[src/rtl/uart9_addr_rx.sv]
// 9-bit multiprocessor UART receiver with address filtering.
// Data frames that follow a matching address frame are queued in a FWFT FIFO.
module uart9_addr_rx #(
    parameter int                DATA_W       = 8,
    parameter int                CLKS_PER_BIT = 16,
    parameter int                FIFO_DEPTH   = 8,
    parameter logic [DATA_W-1:0] BCAST_ADDR   = {DATA_W{1'b1}}
) (
    input  logic                          clk,
    input  logic                          rst_n,
    input  logic                          rx_i,
    input  logic [DATA_W-1:0]             my_addr,
    input  logic                          rd_en,
    output logic [DATA_W-1:0]             rd_data,
    output logic                          empty,
    output logic                          full,
    output logic [$clog2(FIFO_DEPTH):0]   count,
    output logic                          addressed,
    output logic                          frame_err,
    output logic                          overflow
);

    localparam int PTR_W  = $clog2(FIFO_DEPTH);
    localparam int CNT_W  = PTR_W + 1;
    localparam int TICK_W = $clog2(CLKS_PER_BIT);
    localparam int BIT_W  = $clog2(DATA_W) + 1;

    // The half-bit wait is two short because IDLE spends one cycle noticing the edge.
    localparam logic [TICK_W-1:0] FULL_TICK = TICK_W'(CLKS_PER_BIT - 1);
    localparam logic [TICK_W-1:0] HALF_TICK = TICK_W'(CLKS_PER_BIT / 2 - 2);
    localparam logic [BIT_W-1:0]  LAST_BIT  = BIT_W'(DATA_W - 1);
    localparam logic [CNT_W-1:0]  CNT_FULL  = CNT_W'(FIFO_DEPTH);

    typedef enum logic [2:0] {
        S_IDLE,
        S_START,
        S_DATA,
        S_FLAG,
        S_STOP,
        S_WAIT_IDLE
    } state_t;

    logic              r_sync1;
    logic              r_sync2;
    logic              w_rxS;

    state_t            r_state;
    logic [TICK_W-1:0] r_tick;
    logic [BIT_W-1:0]  r_bitCnt;
    logic [DATA_W-1:0] r_shift;
    logic              r_flag;
    logic              r_commit;
    logic              r_stopErr;

    logic [DATA_W-1:0] r_mem [FIFO_DEPTH];
    logic [PTR_W-1:0]  r_wrPtr;
    logic [PTR_W-1:0]  r_rdPtr;
    logic [CNT_W-1:0]  r_count;

    logic              w_pop;
    logic              w_dataFrame;
    logic              w_push;

    always_ff @(posedge clk or negedge rst_n) begin
        if (!rst_n) begin
            r_sync1 <= 1'b1;
            r_sync2 <= 1'b1;
        end else begin
            r_sync1 <= rx_i;
            r_sync2 <= r_sync1;
        end
    end

    assign w_rxS = r_sync2;

    // Frame sequencer; r_commit and r_stopErr are single-cycle strobes to the commit stage.
    always_ff @(posedge clk or negedge rst_n) begin
        if (!rst_n) begin
            r_state   <= S_IDLE;
            r_tick    <= '0;
            r_bitCnt  <= '0;
            r_shift   <= '0;
            r_flag    <= 1'b0;
            r_commit  <= 1'b0;
            r_stopErr <= 1'b0;
        end else begin
            r_commit  <= 1'b0;
            r_stopErr <= 1'b0;
            case (r_state)
                S_IDLE: begin
                    if (!w_rxS) begin
                        r_state  <= S_START;
                        r_tick   <= '0;
                        r_bitCnt <= '0;
                    end
                end
                S_START: begin
                    if (r_tick == HALF_TICK) begin
                        r_tick  <= '0;
                        r_state <= w_rxS ? S_IDLE : S_DATA;
                    end else begin
                        r_tick <= r_tick + 1'b1;
                    end
                end
                S_DATA: begin
                    if (r_tick == FULL_TICK) begin
                        r_tick  <= '0;
                        r_shift <= {w_rxS, r_shift[DATA_W-1:1]};
                        if (r_bitCnt == LAST_BIT) begin
                            r_state <= S_FLAG;
                        end else begin
                            r_bitCnt <= r_bitCnt + 1'b1;
                        end
                    end else begin
                        r_tick <= r_tick + 1'b1;
                    end
                end
                S_FLAG: begin
                    if (r_tick == FULL_TICK) begin
                        r_tick  <= '0;
                        r_flag  <= w_rxS;
                        r_state <= S_STOP;
                    end else begin
                        r_tick <= r_tick + 1'b1;
                    end
                end
                S_STOP: begin
                    if (r_tick == FULL_TICK) begin
                        r_tick <= '0;
                        if (w_rxS) begin
                            r_commit <= 1'b1;
                            r_state  <= S_IDLE;
                        end else begin
                            r_stopErr <= 1'b1;
                            r_state   <= S_WAIT_IDLE;
                        end
                    end else begin
                        r_tick <= r_tick + 1'b1;
                    end
                end
                S_WAIT_IDLE: begin
                    if (w_rxS) begin
                        r_state <= S_IDLE;
                    end
                end
                default: r_state <= S_IDLE;
            endcase
        end
    end

    assign empty       = (r_count == '0);
    assign full        = (r_count == CNT_FULL);
    assign count       = r_count;
    assign w_pop       = rd_en && !empty;
    assign w_dataFrame = r_commit && !r_flag && addressed;
    // A pop in the same cycle frees the slot, so a full FIFO still accepts the write.
    assign w_push      = w_dataFrame && (!full || w_pop);

    always_ff @(posedge clk or negedge rst_n) begin
        if (!rst_n) begin
            addressed <= 1'b0;
            frame_err <= 1'b0;
            overflow  <= 1'b0;
        end else begin
            frame_err <= r_stopErr;
            overflow  <= w_dataFrame && full && !w_pop;
            if (r_commit && r_flag) begin
                addressed <= (r_shift == my_addr) || (r_shift == BCAST_ADDR);
            end
        end
    end

    always_ff @(posedge clk or negedge rst_n) begin
        if (!rst_n) begin
            r_wrPtr <= '0;
            r_rdPtr <= '0;
            r_count <= '0;
        end else begin
            if (w_push) begin
                r_wrPtr <= r_wrPtr + 1'b1;
            end
            if (w_pop) begin
                r_rdPtr <= r_rdPtr + 1'b1;
            end
            case ({w_push, w_pop})
                2'b10:   r_count <= r_count + 1'b1;
                2'b01:   r_count <= r_count - 1'b1;
                default: r_count <= r_count;
            endcase
        end
    end

    always_ff @(posedge clk) begin
        if (w_push) begin
            r_mem[r_wrPtr] <= r_shift;
        end
    end

    assign rd_data = empty ? '0 : r_mem[r_rdPtr];

endmodule

[config.mk]
export PLATFORM = ihp-sg13g2
export DESIGN_NAME = uart9_addr_rx
export DESIGN_NICKNAME = d
export VERILOG_FILES = /design/src/rtl/uart9_addr_rx.sv
export SDC_FILE = /design/constraint.sdc
export NUM_CORES = 1
export LEC_CHECK = 0
export ABC_AREA = 1
export CAP_MARGIN = 0
export CORE_AREA = 18 18 176 148
export CTS_BUF_LIST = sg13g2_buf_4 sg13g2_buf_8
export CTS_CLUSTER_DIAMETER = 200
export DETAILED_ROUTE_END_ITERATION = 16
export DIE_AREA = 0 0 194 166
export DONT_BUFFER_PORTS = 1
export PLACE_DENSITY = 0.72
export SYNTH_ARGS = -nofsm -noshare
export SYNTH_HDL_FRONTEND = slang
export SYNTH_SLANG_ARGS = --single-unit
[constraint.sdc]
create_clock -name clk -period 1.1 [get_ports clk]
set_input_delay 0.11 -clock clk [delete_from_list [all_inputs] [get_ports clk]]
set_output_delay 0.11 -clock clk [all_outputs]
set_load 0.05 [all_outputs]
### Word-level counts from Yosys, hierarchy flattened

Memories as Yosys holds them, arrays and structs flattened.
Cells that the tools add are included.

| word-level totals | value |
|---|---|
| register bits after elaboration | 37 |
| memory bits (writable) | 64 |
| input bits | 12 |
| output and inout bits | 17 |
| logic and storage cells | 94 |
| memories | 1 |

| cells by class | value |
|---|---|
| add/subtract/negate cells | 6 |
| eq/ne operators | 21 |
| muxes and demuxes | 27 |
| reduce and logical (&&, ||, !) cells | 24 |

Memory list:

| memory | words | width | read ports | clocked after memory_dff | write ports | line | RTL |
|---|---|---|---|---|---|---|---|
| r_mem | 8 | 8 | 1 | 0 | 1 | 55 | `logic [DATA_W-1:0] r_mem [FIFO_DEPTH];` |

Operators by type and width:

| cell | count |
|---|---|
| $mux 3 | 8 |
| $mux 4 | 5 |
| $pmux 3 s6 | 1 |
| $ne 2x2->1 const B | 8 |
| $pmux 4 s2 | 2 |
| $add 4x1->4 const B | 3 |
| $pmux 4 s3 | 1 |
| $eq 4x3->1 const B | 2 |
| $eq 4x4->1 const B | 2 |
| $eq 8x8->1 | 1 |
| $eq 8x8->1 const B | 1 |
| $mux 1 | 8 |
| $mux 8 | 1 |
| $logic_and 1x1->1 | 7 |
| $reduce_and 7->1 | 1 |
| $add 3x1->3 const B | 2 |
| $eq 3x2->1 const B | 2 |
| $eq 3x3->1 const B | 2 |
| $reduce_and 2->1 | 3 |
| $logic_not 1->1 | 4 |
| $logic_not 4->1 | 1 |
| $reduce_and 4->1 | 1 |
| $reduce_bool 2->1 | 2 |
| $sub 4x1->4 const B | 1 |
| other kinds (8) | 9 |

### Longest topological paths before layout

Gate-level depths: netlist of the first run.

| logic depth | value |
|---|---|
| depth after elaboration | 7 |
| gate-level depth with buffers | 12 |
| depth with buffers taken out | 10 |

### Worst setup path before layout of the first run

OpenSTA, ideal clock, no wires.

| path | value |
|---|---|
| path kind | register to register |
| start | register r_count[0] (netlist: count[0]) |
| end | memory r_mem[3][7] |
| setup time | 0.120 ns |
| arrival time | 1.361 ns |
| setup slack | -0.381 ns |
| cell stages (with the launch flop) | 12 |
| cells stage by stage | dfrbpq_1 -> buf_8 -> nor3_2 -> and2_2 -> nand2_2 -> nand2_2 -> inv_4 -> nand2_2 -> nor3_2 -> buf_8 -> nor2_2 -> a21oi_2 |

| between the ends | value |
|---|---|
| elaborated cells between the ends (all ways) | 9 |

RTL lines:

| element | line | RTL |
|---|---|---|
| start, declared | 58 | `logic [CNT_W-1:0] r_count;` |
| start signal, assigned | 186 | `2'b10: r_count <= r_count + 1'b1;` |
| start signal, assigned | 187 | `2'b01: r_count <= r_count - 1'b1;` |
| start signal, assigned | 188 | `default: r_count <= r_count;` |
| $eq 4x4->1 | 152 | `assign full = (r_count == CNT_FULL);` |
| via full | 16 | `output logic full,` |
| $logic_not 1->1 | 157 | `assign w_push = w_dataFrame && (!full \|\| w_pop);` |
| $logic_or 1x1->1 | 157 |  |
| $logic_and 1x1->1 | 157 |  |
| $mux 1 | 194 | `if (w_push) begin` |
| $mux 1 (implied by the code) | 195 | `r_mem[r_wrPtr] <= r_shift;` |
| end, declared | 55 |  |

The timed path passes the listed nets, and every way through them passes these cells.

### Final worst setup path of the first run

| path | value |
|---|---|
| start | register r_rdPtr[0] |
| end | output rd_data[3] |

| between the ends | value |
|---|---|
| cells in the longest elaborated chain, start to end | 2 |

RTL lines:

| element | line | RTL |
|---|---|---|
| start, declared | 57 | `logic [PTR_W-1:0] r_rdPtr;` |
| start signal, assigned | 183 | `r_rdPtr <= r_rdPtr + 1'b1;` |
| $mem_v2 8x8 | n/a |  |
| $mux 8 | 199 | `assign rd_data = empty ? '0 : r_mem[r_rdPtr];` |
| end, declared | 14 | `output logic [DATA_W-1:0] rd_data,` |

No other way between the ends.

==> results.toml, run 1 <==
[outcome]
outcome = "finished with violations"
violations = "max-fanout violations, negative setup slack"

[detailed_routing]
vias = 4219
wl_metal2_um = 9298
wl_metal3_um = 6991
finalWirelength_um = 17110
via_per_inst = 5.868
dr.first_iter.drc_count = 175
wl_metal4_um = 820
drc_errors = 0
routedWlPerCell_um = 23.80
ant_nets = 0
firstDrtPassIters = 5

[timing]
post-route-period-util = 1.118
hold_viol_final = 0
rsz0062_at_grt = "true"
maxSlewViolCount = 0
setup_viol = 50
drv_fanout = 1
fin_skew_ns = 0.003760
layout_setup_ws_ns = -0.1301
holdWs_ns = 0.07137
slew_headroom = 0.8974
period_minus_slack_ns = 1.230
worstMarginPinSlew_ns = 0.2572
fmax_ghz = 0.8129

[logic_synthesis]
muxShareOfSynthArea = 0
syn_area_mm2 = 0.008816
synth_compound_area_frac = 0.1560
synth_cells = 534
ys_seq_elements = 101
synth-simple-area-share = 0.1819
synth_comb_area_leader = "simple AND/OR/NAND/NOR gates"
synth_cell_types = 30
yosysSeqAreaShare = 0.5613
synth_xor_area_frac = 0.02634
ys.flop_type = "dfrbpq_1"
syn_area_per_cell_um2 = 16.51
ys_warn_count = 1

[worst_hold_path]
hp-class = "input port to flop"
hold_depth = 3
hold_start = "my_addr[6]"
worstHoldEndpoint = "addressed"

[power]
p_leak_nw = 632.7
ir_drop_uv = 7339
fin_total_pwr_mw = 11.08
power_density_mw_per_mm2 = 965.5

[place]
dp_cells = 647
gp_congestion = 0.4567
dpl_cell_area_mm2 = 0.009734
port_buffers = 0
hpwl_um = 12030

[setup_path]
r2r_end = "r_mem[3][3]"
endpoint_kind = "primary output"
cpMaxStageDelayCell = "and3_2"
startpoint_type = "flop"
r2r_setup_slack_ns = -0.10
reg2reg_depth = 10
required_ns = 0.99
worstPathMaxFanout = 4
cp_cell_sequence = "nand2_1 -> inv_2 -> buf_1 -> a22oi_1 -> nand3_1 -> and3_2"
path_class = "flop to primary output"
slowest_delay_ns = 0.23
regToRegStartpoint = "count[2]"
arrival_ns = 1.12

[die]
die_w_um = 194
tap_cells = 0
core_mm2 = 0.02023
die_h_um = 166
die_area_mm2 = 0.03220
io_pins = 29
start_util = 0.4357
row_count = 34

[final_layout]
syn2layout_area_growth_pct = 30.11
multiInputGateArea_mm2 = 0.003656
nFillCells = 1053
utilization = 0.5669
seq_area_mm2 = 0.004970
finalNetCount = 722
drive_gt1_frac = 0.3060
stdcell_count = 719
fin_area_mm2 = 0.01147
diodes = 0

[clocking]
htree_num_levels = 4
clock_latency_ns = 0.23
cts_sinks = 101
cts_root_buffer = "buf_8"
cts_made_buffers = 17
path_clk_slew_ns = 0.03
cts_tree = "done"
cts_max_path_buffers = 2

[global_route]
grt_pass1_wl_um = 26450
grt_remaining_overflow = 0
antenna_found_initial = 0
track_usage = 0.07029
grt_max_degree = 18
grt_pass1_vias = 4097

[run]
max_cap_viol_count = 0
synth_stat cells (all sizes together), types with 5 or more instances:
library cell	instances	area [um2]
nor4	6	87.09
a21oi	73	678.6
xnor2	10	145.2
buf	25	326.6
nand2	71	529.8
xor2	6	87.09
nand3	24	217.7
nand2b	5	45.36
nor2	54	395.5
a22oi	12	130.2
nor3	13	176.0
dfrbpq	101	4948
inv	58	323.0
o21ai	61	553.4
and3	8	101.6
kinds of logic (layout without fill, tap and decap cells):
kind of cell | after synthesis | after routing
flip-flops | 101 | 101
XOR/XNOR | 16 | 16
AO/OA/AOI/OAI | 147 | 147
buffers and inverters | 83 | 205
AND/OR/NAND/NOR | 186 | 186
other | 1 | 64
per-stage QoR:
| stage | TNS (ns) | setup WS, ns |
|---|---|---|
| after floorplan | -14.41 | -0.2920 |
| after global placement | -0.03596 | -0.008895 |
| after detailed placement | -1.347 | -0.1003 |
| after CTS | -3.322 | -0.1506 |
| after global routing | -7.808 | -0.2053 |
| final | -2.994 | -0.1301 |
critical path, delay by kind of cell, from the launching register on:
kind,cells,cell delay (ns)
compound gates,1,0.08
buf+inv,2,0.21
flops,1,0.21
simple gates,3,0.38
what timing repair did:
action | 4_1_cts | 5_1_grt
gates resized for setup | 109 | 67
hold buffers | 4 | 0
setup endpoints to repair | 64 | 104
cloned | 0 | 0
pin swaps | 32 | 40
hold endpoints to repair | 18 | 0
setup buffers | 20 | 20
registers in the layout, indices dropped and copies added, names as in the netlist:
register	flops
r_mem	64
addressed	1
frame_err	1
r_flag	1
r_stopErr	1
count	4
r_commit	1
r_tick	4
r_bitCnt	4
r_sync2	1
r_rdPtr	3
r_shift	8
r_wrPtr	3
overflow	1
r_state	3
r_sync1	1
how the worst max path moves through the flow:
stage,start,to,slack (ns)
3_5_place_dp,count[1],count[1],-0.10
6_report,r_rdPtr[0],rd_data[3],-0.13
5_1_grt,r_rdPtr[0],rd_data[6],-0.21
4_1_cts,r_rdPtr[0],rd_data[6],-0.15
3_3_place_gp,r_flag,r_mem[7][6],-0.009
2_1_floorplan,count[0],r_mem[3][7],-0.29
per-layer routing:
metal,vias up,track usage,part of all wire
Metal5,-,0,0
Metal4,0,0.002814,0.048
Metal1,2156,-,-
Metal2,1933,0.1786,0.54
Metal3,130,0.1066,0.41
where the power goes:
group | switching (mW) | internal, mW
combinational | 2.02 | 1.55
sequential | 0.164 | 5.26
clock | 0.921 | 1.16
layout make-up:
class	instances	share of cell area
Clock buffer	17	0.03496
Clock inverter	11	0.005220
Inverter	58	0.03037
Multi-Input combinational cell	349	0.3187
Sequential cell	101	0.4333
Tie cell	64	0.04049
Timing Repair Buffer	119	0.1370
layout by cell type, fill, tap and decap left out:
cell,Yosys,layout
inv_1,56,57
nor2b_1,1,1
inv_4,1,3
xnor2_1,10,10
buf_8,8,49
tiehi,1,64
nor3_1,5,4
buf_2,8,11
nor3_2,8,9
nand2_1,67,40
buf_16,0,3
dfrbpq_1,101,89
dfrbpq_2,0,12
nor4_1,4,3
a21o_1,1,1
and3_2,0,8
nand4_1,2,2
nand3_1,24,24
nor2_1,53,11
xor2_1,6,6
buf_1,9,67
buf_4,0,2
a21oi_1,70,38
and2_2,1,2
a21oi_2,3,35
dlygate4sd3_1,0,4
inv_2,1,9
nand2_2,4,31
o21ai_1,61,61
nor4_2,2,3
nand2b_1,5,5
a22oi_1,12,12
nor2_2,1,43
Power figures use the tool's default switching activity.
==> inputs of run 2 (changes only) <==
- REMOVE_ABC_BUFFERS: not set -> 1
==> run 2 against run 1 <==
The flow still finishes with violations (max-fanout violations, negative setup slack). Global-route usage up 0.25 points. Via count up 1.0%. Clock skew rose by 0.0089 ns. Critical path depth increased by 2. Maximum frequency rose by 0.44%. Cell area increased by 4.9%. Count of clock-buffer cells in the layout unchanged. Sequential share of layout area is 2.0 points lower. Critical endpoint unchanged. Largest cell class unchanged. Largest power group unchanged.
==> results.toml, run 2 (synthesis gave the netlist of run 1 again) <==
[final_layout]
finalNetCount = 743
stdcell_count = 740
nFillCells = 982
utilization = 0.5946
diodes = 0
drive_gt1_frac = 0.3378
largest_reg_flops = 64
syn2layout_area_growth_pct = 36.47
largest-register = "r_mem"
final_common_cell = "dfrbpq_1"
layout_common_cells = "88 x dfrbpq_1, 70 x buf_1, 64 x tiehi"
largestRegisters = "r_mem: 64 flops, r_shift: 8 flops"

[setup_path]
worstPathMaxFanout = 8
cp_cell_sequence = "inv_4 -> nor2_2 -> buf_8 -> buf_1 -> a22oi_1 -> nand3_1 -> and3_2 -> buf_8"
crit_top_cell = "buf_8"
path_class = "flop to primary output"
required_ns = 0.99
cpMaxStageDelayCell = "dfrbpq_2"
arrival_ns = 1.11
startpoint_type = "flop"
slowest_delay_ns = 0.22
endpoint_kind = "primary output"

[run]
max_cap_viol_count = 0

[power]
pwr-share-comb = 0.356
p_sw_frac = 0.2791
p_leak_nw = 620.2
seqPwrFrac = 0.465
p_int_mw = 8.423
power_density_mw_per_mm2 = 971.1
p_sw_mw = 3.261
ir_drop_uv = 23620
clock_power_share = 0.179

[global_route]
antenna_found_initial = 0
track_usage = 0.07282
grt_pass1_wl_um = 27010
grt_pass1_vias = 4176
grt_max_degree = 38
grt_remaining_overflow = 0

[timing]
hold_viol_final = 0
drv_fanout = 2
setup_viol = 66
post-route-period-util = 1.113
layout_setup_ws_ns = -0.1247
rsz0062_at_grt = "true"
fin_skew_ns = 0.01262
finalSetupTns_ns = -3.864
slew_headroom = 0.8720
maxSlewViolCount = 0
worstMarginPinSlew_ns = 0.3211
period_minus_slack_ns = 1.225
fmax_ghz = 0.8165

[clocking]
cts_made_buffers = 17
cts_max_path_buffers = 2
path_clk_slew_ns = 0.03
htree_num_levels = 4
clock_latency_ns = 0.24
cts_sinks = 101
cts_tree = "done"
cts_root_buffer = "buf_8"

[detailed_routing]
finalWirelength_um = 17740
drc_errors = 0
routedWlPerCell_um = 23.98
ant_nets = 0
dr.first_iter.drc_count = 221
via_per_inst = 5.758
vias = 4261
firstDrtPassIters = 5

[place]
dp_cells = 664
gp_congestion = 0.4956
port_buffers = 0
hpwl_um = 11900

[die]
die_h_um = 166
tap_cells = 0
die_area_mm2 = 0.03220
core_mm2 = 0.02023
die_w_um = 194
start_util = 0.4357
io_pins = 29
row_count = 34

[outcome]
violations = "max-fanout violations, negative setup slack"
outcome = "finished with violations"

[worst_hold_path]
hp-class = "input port to flop"
## run 2: cell type report
class / count / area [um2] / share of cell area
clock buffer: 17 / 401.0 / 0.03333
clock inverter: 11 / 59.88 / 0.004977
sequential: 101 / 4971 / 0.4132
multi-input combinational: 349 / 3730 / 0.3101
inverter: 58 / 362.9 / 0.03016
timing repair buffer: 140 / 2041 / 0.1697
tie: 64 / 464.5 / 0.03861
## run 2: power by group through the flow
stage	logic (mW)	registers [mW]	clock network [mW]
after floorplan	1.46	5.63	0
after global placement	3.03	5.39	0
after detailed placement	3.10	5.40	0
after CTS	3.61	5.38	2.13
after global routing	4.48	5.45	2.28
final	4.16	5.44	2.09
## run 2: per-stage QoR
| step | power, mW | area, um2 | worst slack, ns | hold slack (ns) |
|---|---|---|---|---|
| after floorplan | 7.091 | 8947 | -0.4154 | 0.1608 |
| after global placement | 8.420 | 9901 | -0.06936 | 0.1629 |
| after detailed placement | 8.496 | 9901 | -0.1249 | 0.1639 |
| after CTS | 11.12 | 11220 | -0.1261 | -0.02598 |
| after global routing | 12.22 | 12030 | -0.2485 | 0.01403 |
| final | 11.68 | 12030 | -0.1247 | 0.06197 |
## run 2: worst paths after layout
check / start / endpoint / slack, ns / cells past startpoint
max: r_rdPtr[1] / rd_data[3] / -0.12 / 8
min: rd_en / overflow / 0.06 / 4
max reg2reg: addressed / r_mem[0][1] / -0.09 / 11
min reg2reg: r_stopErr / frame_err / 0.19 / 0
max in group asynchronous: rst_n / r_shift[0] / 0.55 / 1
min in group asynchronous: rst_n / r_state[1] / 0.07 / 1
## run 2: metal layers
layer / track usage / vias to the layer above / wire length [um]
Metal1: - / 2205 / -
Metal2: 0.1863 / 1939 / 9773
Metal3: 0.1118 / 113 / 7329
Metal4: 0 / 4 / 573
Metal5: 0 / - / 65
## run 2: what timing repair did
item,4_1_cts,5_1_grt
endpoints found under the setup margin,76,97
hold endpoints to repair,38,30
gates resized for setup,132,110
setup buffers,21,33
pin swaps,34,36
hold buffers,1,2
## run 2: worst max-delay path: cells and delay by family (launching register included)
family	cells	cell delay [ns]
compound gates	1	0.06
simple gates	3	0.28
buf+inv	4	0.30
flops	1	0.22
==> inputs of run 3 (changes only) <==
- PLACE_DENSITY: 0.72 -> 0.68
==> run 3 against run 2 <==
The flow still finishes with violations (max-fanout violations, negative setup slack). Sequential power about the same. Utilization decreased by 1.7 points. Sequential cell count unchanged. Sequential share of layout area increased by 1.2 points. Combinational power decreased by 7.2%. Via count decreased by 2.2%. Power decreased by 2.8%. Cell count decreased by 0.41%. Worst hold slack got worse by 0.0036 ns. Critical path type is now flop to flop. Critical endpoint is now r_mem[4][7]. Highest routed layer is now Metal4.
==> results.toml, run 3 (synthesis gave the netlist of run 1 again) <==
[outcome]
outcome = "finished with violations"
violations = "max-fanout violations, negative setup slack"

[global_route]
grt_pass1_wl_um = 26440
grt_max_degree = 19
busiest_layer = "Metal2"
metal3_usage = 0.1134
track_usage = 0.07077
metal4_usage = 0
grt_pass1_vias = 4164
metal2_usage = 0.1752
antenna_found_initial = 0
grt_remaining_overflow = 0

[final_layout]
drive_gt1_frac = 0.2646
fin_area_mm2 = 0.01168
largest_reg_flops = 64
syn2layout_area_growth_pct = 32.50
finalNetCount = 740
nFillCells = 1053
final_common_cell = "dfrbpq_1"
diodes = 0
stdcell_count = 737
largest-register = "r_mem"
layout_common_cells = "92 x dfrbpq_1, 71 x buf_1, 64 x tiehi"
utilization = 0.5773
largestRegisters = "r_mem: 64 flops, r_shift: 8 flops"

[detailed_routing]
firstDrtPassIters = 4
routedWlPerCell_um = 23.05
wl_metal4_um = 573
wl_metal2_um = 9093
via_per_inst = 5.654
ant_nets = 0
finalWirelength_um = 16990
vias = 4167
wl_metal3_um = 7322
drc_errors = 0
dr.first_iter.drc_count = 253

[power]
power_density_mw_per_mm2 = 972.0
p_leak_nw = 623.6
ir_drop_uv = 14610
fin_total_pwr_mw = 11.35

[setup_path]
arrival_ns = 1.36
reg2reg_depth = 10
required_ns = 1.21
endpoint_kind = "flop"
startpoint_type = "flop"
cp_cell_sequence = "inv_2 -> nand3_1 -> inv_1 -> nand2_2 -> buf_2 -> buf_8 -> nor4_2 -> buf_2 -> nor2_2 -> a21oi_2"
critPathTopFamily = "buffers and inverters"
slowest_delay_ns = 0.18
worstPathMaxFanout = 6
r2r_setup_slack_ns = -0.15
path_class = "flop to flop"
path_buf_inv = 5
r2r_end = "r_mem[4][7]"
crit_top_cell = "buf_2"
regToRegStartpoint = "r_flag"
cpMaxStageDelayCell = "dfrbpq_2"

[timing]
drv_fanout = 1
finalSetupTns_ns = -8.189
period_minus_slack_ns = 1.253
maxSlewViolCount = 0
slew_headroom = 0.8780
rsz0062_at_grt = "true"
layout_setup_ws_ns = -0.1531
post-route-period-util = 1.139
hold_viol_final = 0
fin_skew_ns = 0.002789
fmax_ghz = 0.7980
setup_viol = 80
worstMarginPinSlew_ns = 0.3059

[clocking]
cts_sinks = 101
cts_max_path_buffers = 2
path_clk_slew_ns = 0.03
clock_latency_ns = 0.24
cts_made_buffers = 17
htree_num_levels = 4
cts_root_buffer = "buf_8"
cts_tree = "done"

[place]
hpwl_um = 11660
dp_cells = 660
port_buffers = 0
dpl_cell_area_mm2 = 0.009908
gp_congestion = 0.5025

[worst_hold_path]
hold_start = "my_addr[6]"
hold_depth = 3
hp-class = "input port to flop"
worstHoldEndpoint = "addressed"

[die]
start_util = 0.4357
die_w_um = 194
io_pins = 29
die_area_mm2 = 0.03220
core_mm2 = 0.02023
tap_cells = 0
row_count = 34
die_h_um = 166

[run]
max_cap_viol_count = 0
-- run 3: cell types whose count changed in the layout (fill, tap and decap cells not counted), sizes merged --
| cell | change |
|---|---|
| dlygate4sd3 | +2 |
| buf | -5 |
-- run 3: area by class of cell --
cell class	instances	area (um2)	share of cell area
Multi-Input combinational cell	349	3551	0.3040
Clock buffer	17	401.0	0.03433
Timing Repair Buffer	137	1900	0.1626
Clock inverter	11	59.88	0.005126
Sequential cell	101	4964	0.4250
Inverter	58	341.1	0.02920
Tie cell	64	464.5	0.03976
-- run 3: through the flow --
| stage | hold WS (ns) | setup WS (ns) |
|---|---|---|
| 2_1_floorplan | 0.1608 | -0.4154 |
| 3_5_place_dp | 0.1647 | -0.1163 |
| 5_1_grt | 0.06295 | -0.2922 |
| 4_1_cts | 0.03838 | -0.1413 |
| 3_3_place_gp | 0.1628 | -0.08683 |
| 6_report | 0.05834 | -0.1531 |
-- run 3: how the worst max path moves through the flow --
stage                   to  depth (start not counted)  slack, ns  startpoint
3_3_place_gp   r_mem[7][3]                          9      -0.09   addressed
5_1_grt        r_mem[4][7]                         10      -0.29      r_flag
4_1_cts         rd_data[2]                          6      -0.14  r_rdPtr[0]
6_report       r_mem[4][7]                         10      -0.15      r_flag
3_5_place_dp   r_mem[7][2]                         10      -0.12      r_flag
2_1_floorplan  r_mem[7][6]                          9      -0.42    count[0]
-- run 3: power by group --
group / switching, mW / internal, mW
clock network: 0.930 / 1.16
logic: 2.00 / 1.86
registers: 0.160 / 5.25
total: 3.09 / 8.27
-- run 3: worst register-to-register path: cells and delay by family (launching register included) --
family / cells / stage delay (ns)
AO/OA/AOI/OAI: 1 / 0.06
AND/OR/NAND/NOR: 4 / 0.43
flip-flops: 1 / 0.18
buffers and inverters: 5 / 0.45
-- run 3: routing by layer --
metal	part of all wire	vias up
Metal5	0	-
Metal3	0.43	107
Metal1	-	2201
Metal4	0.034	0
Metal2	0.54	1859
-- run 3: timing repair --
action                     in CTS  in global routing
hold buffers                    4                  0
pin swaps                      18                 30
setup endpoints to repair      73                 93
hold endpoints to repair       19                  0
gates resized for setup        98                 66
cloned                          0                  0
setup buffers                  18                 25
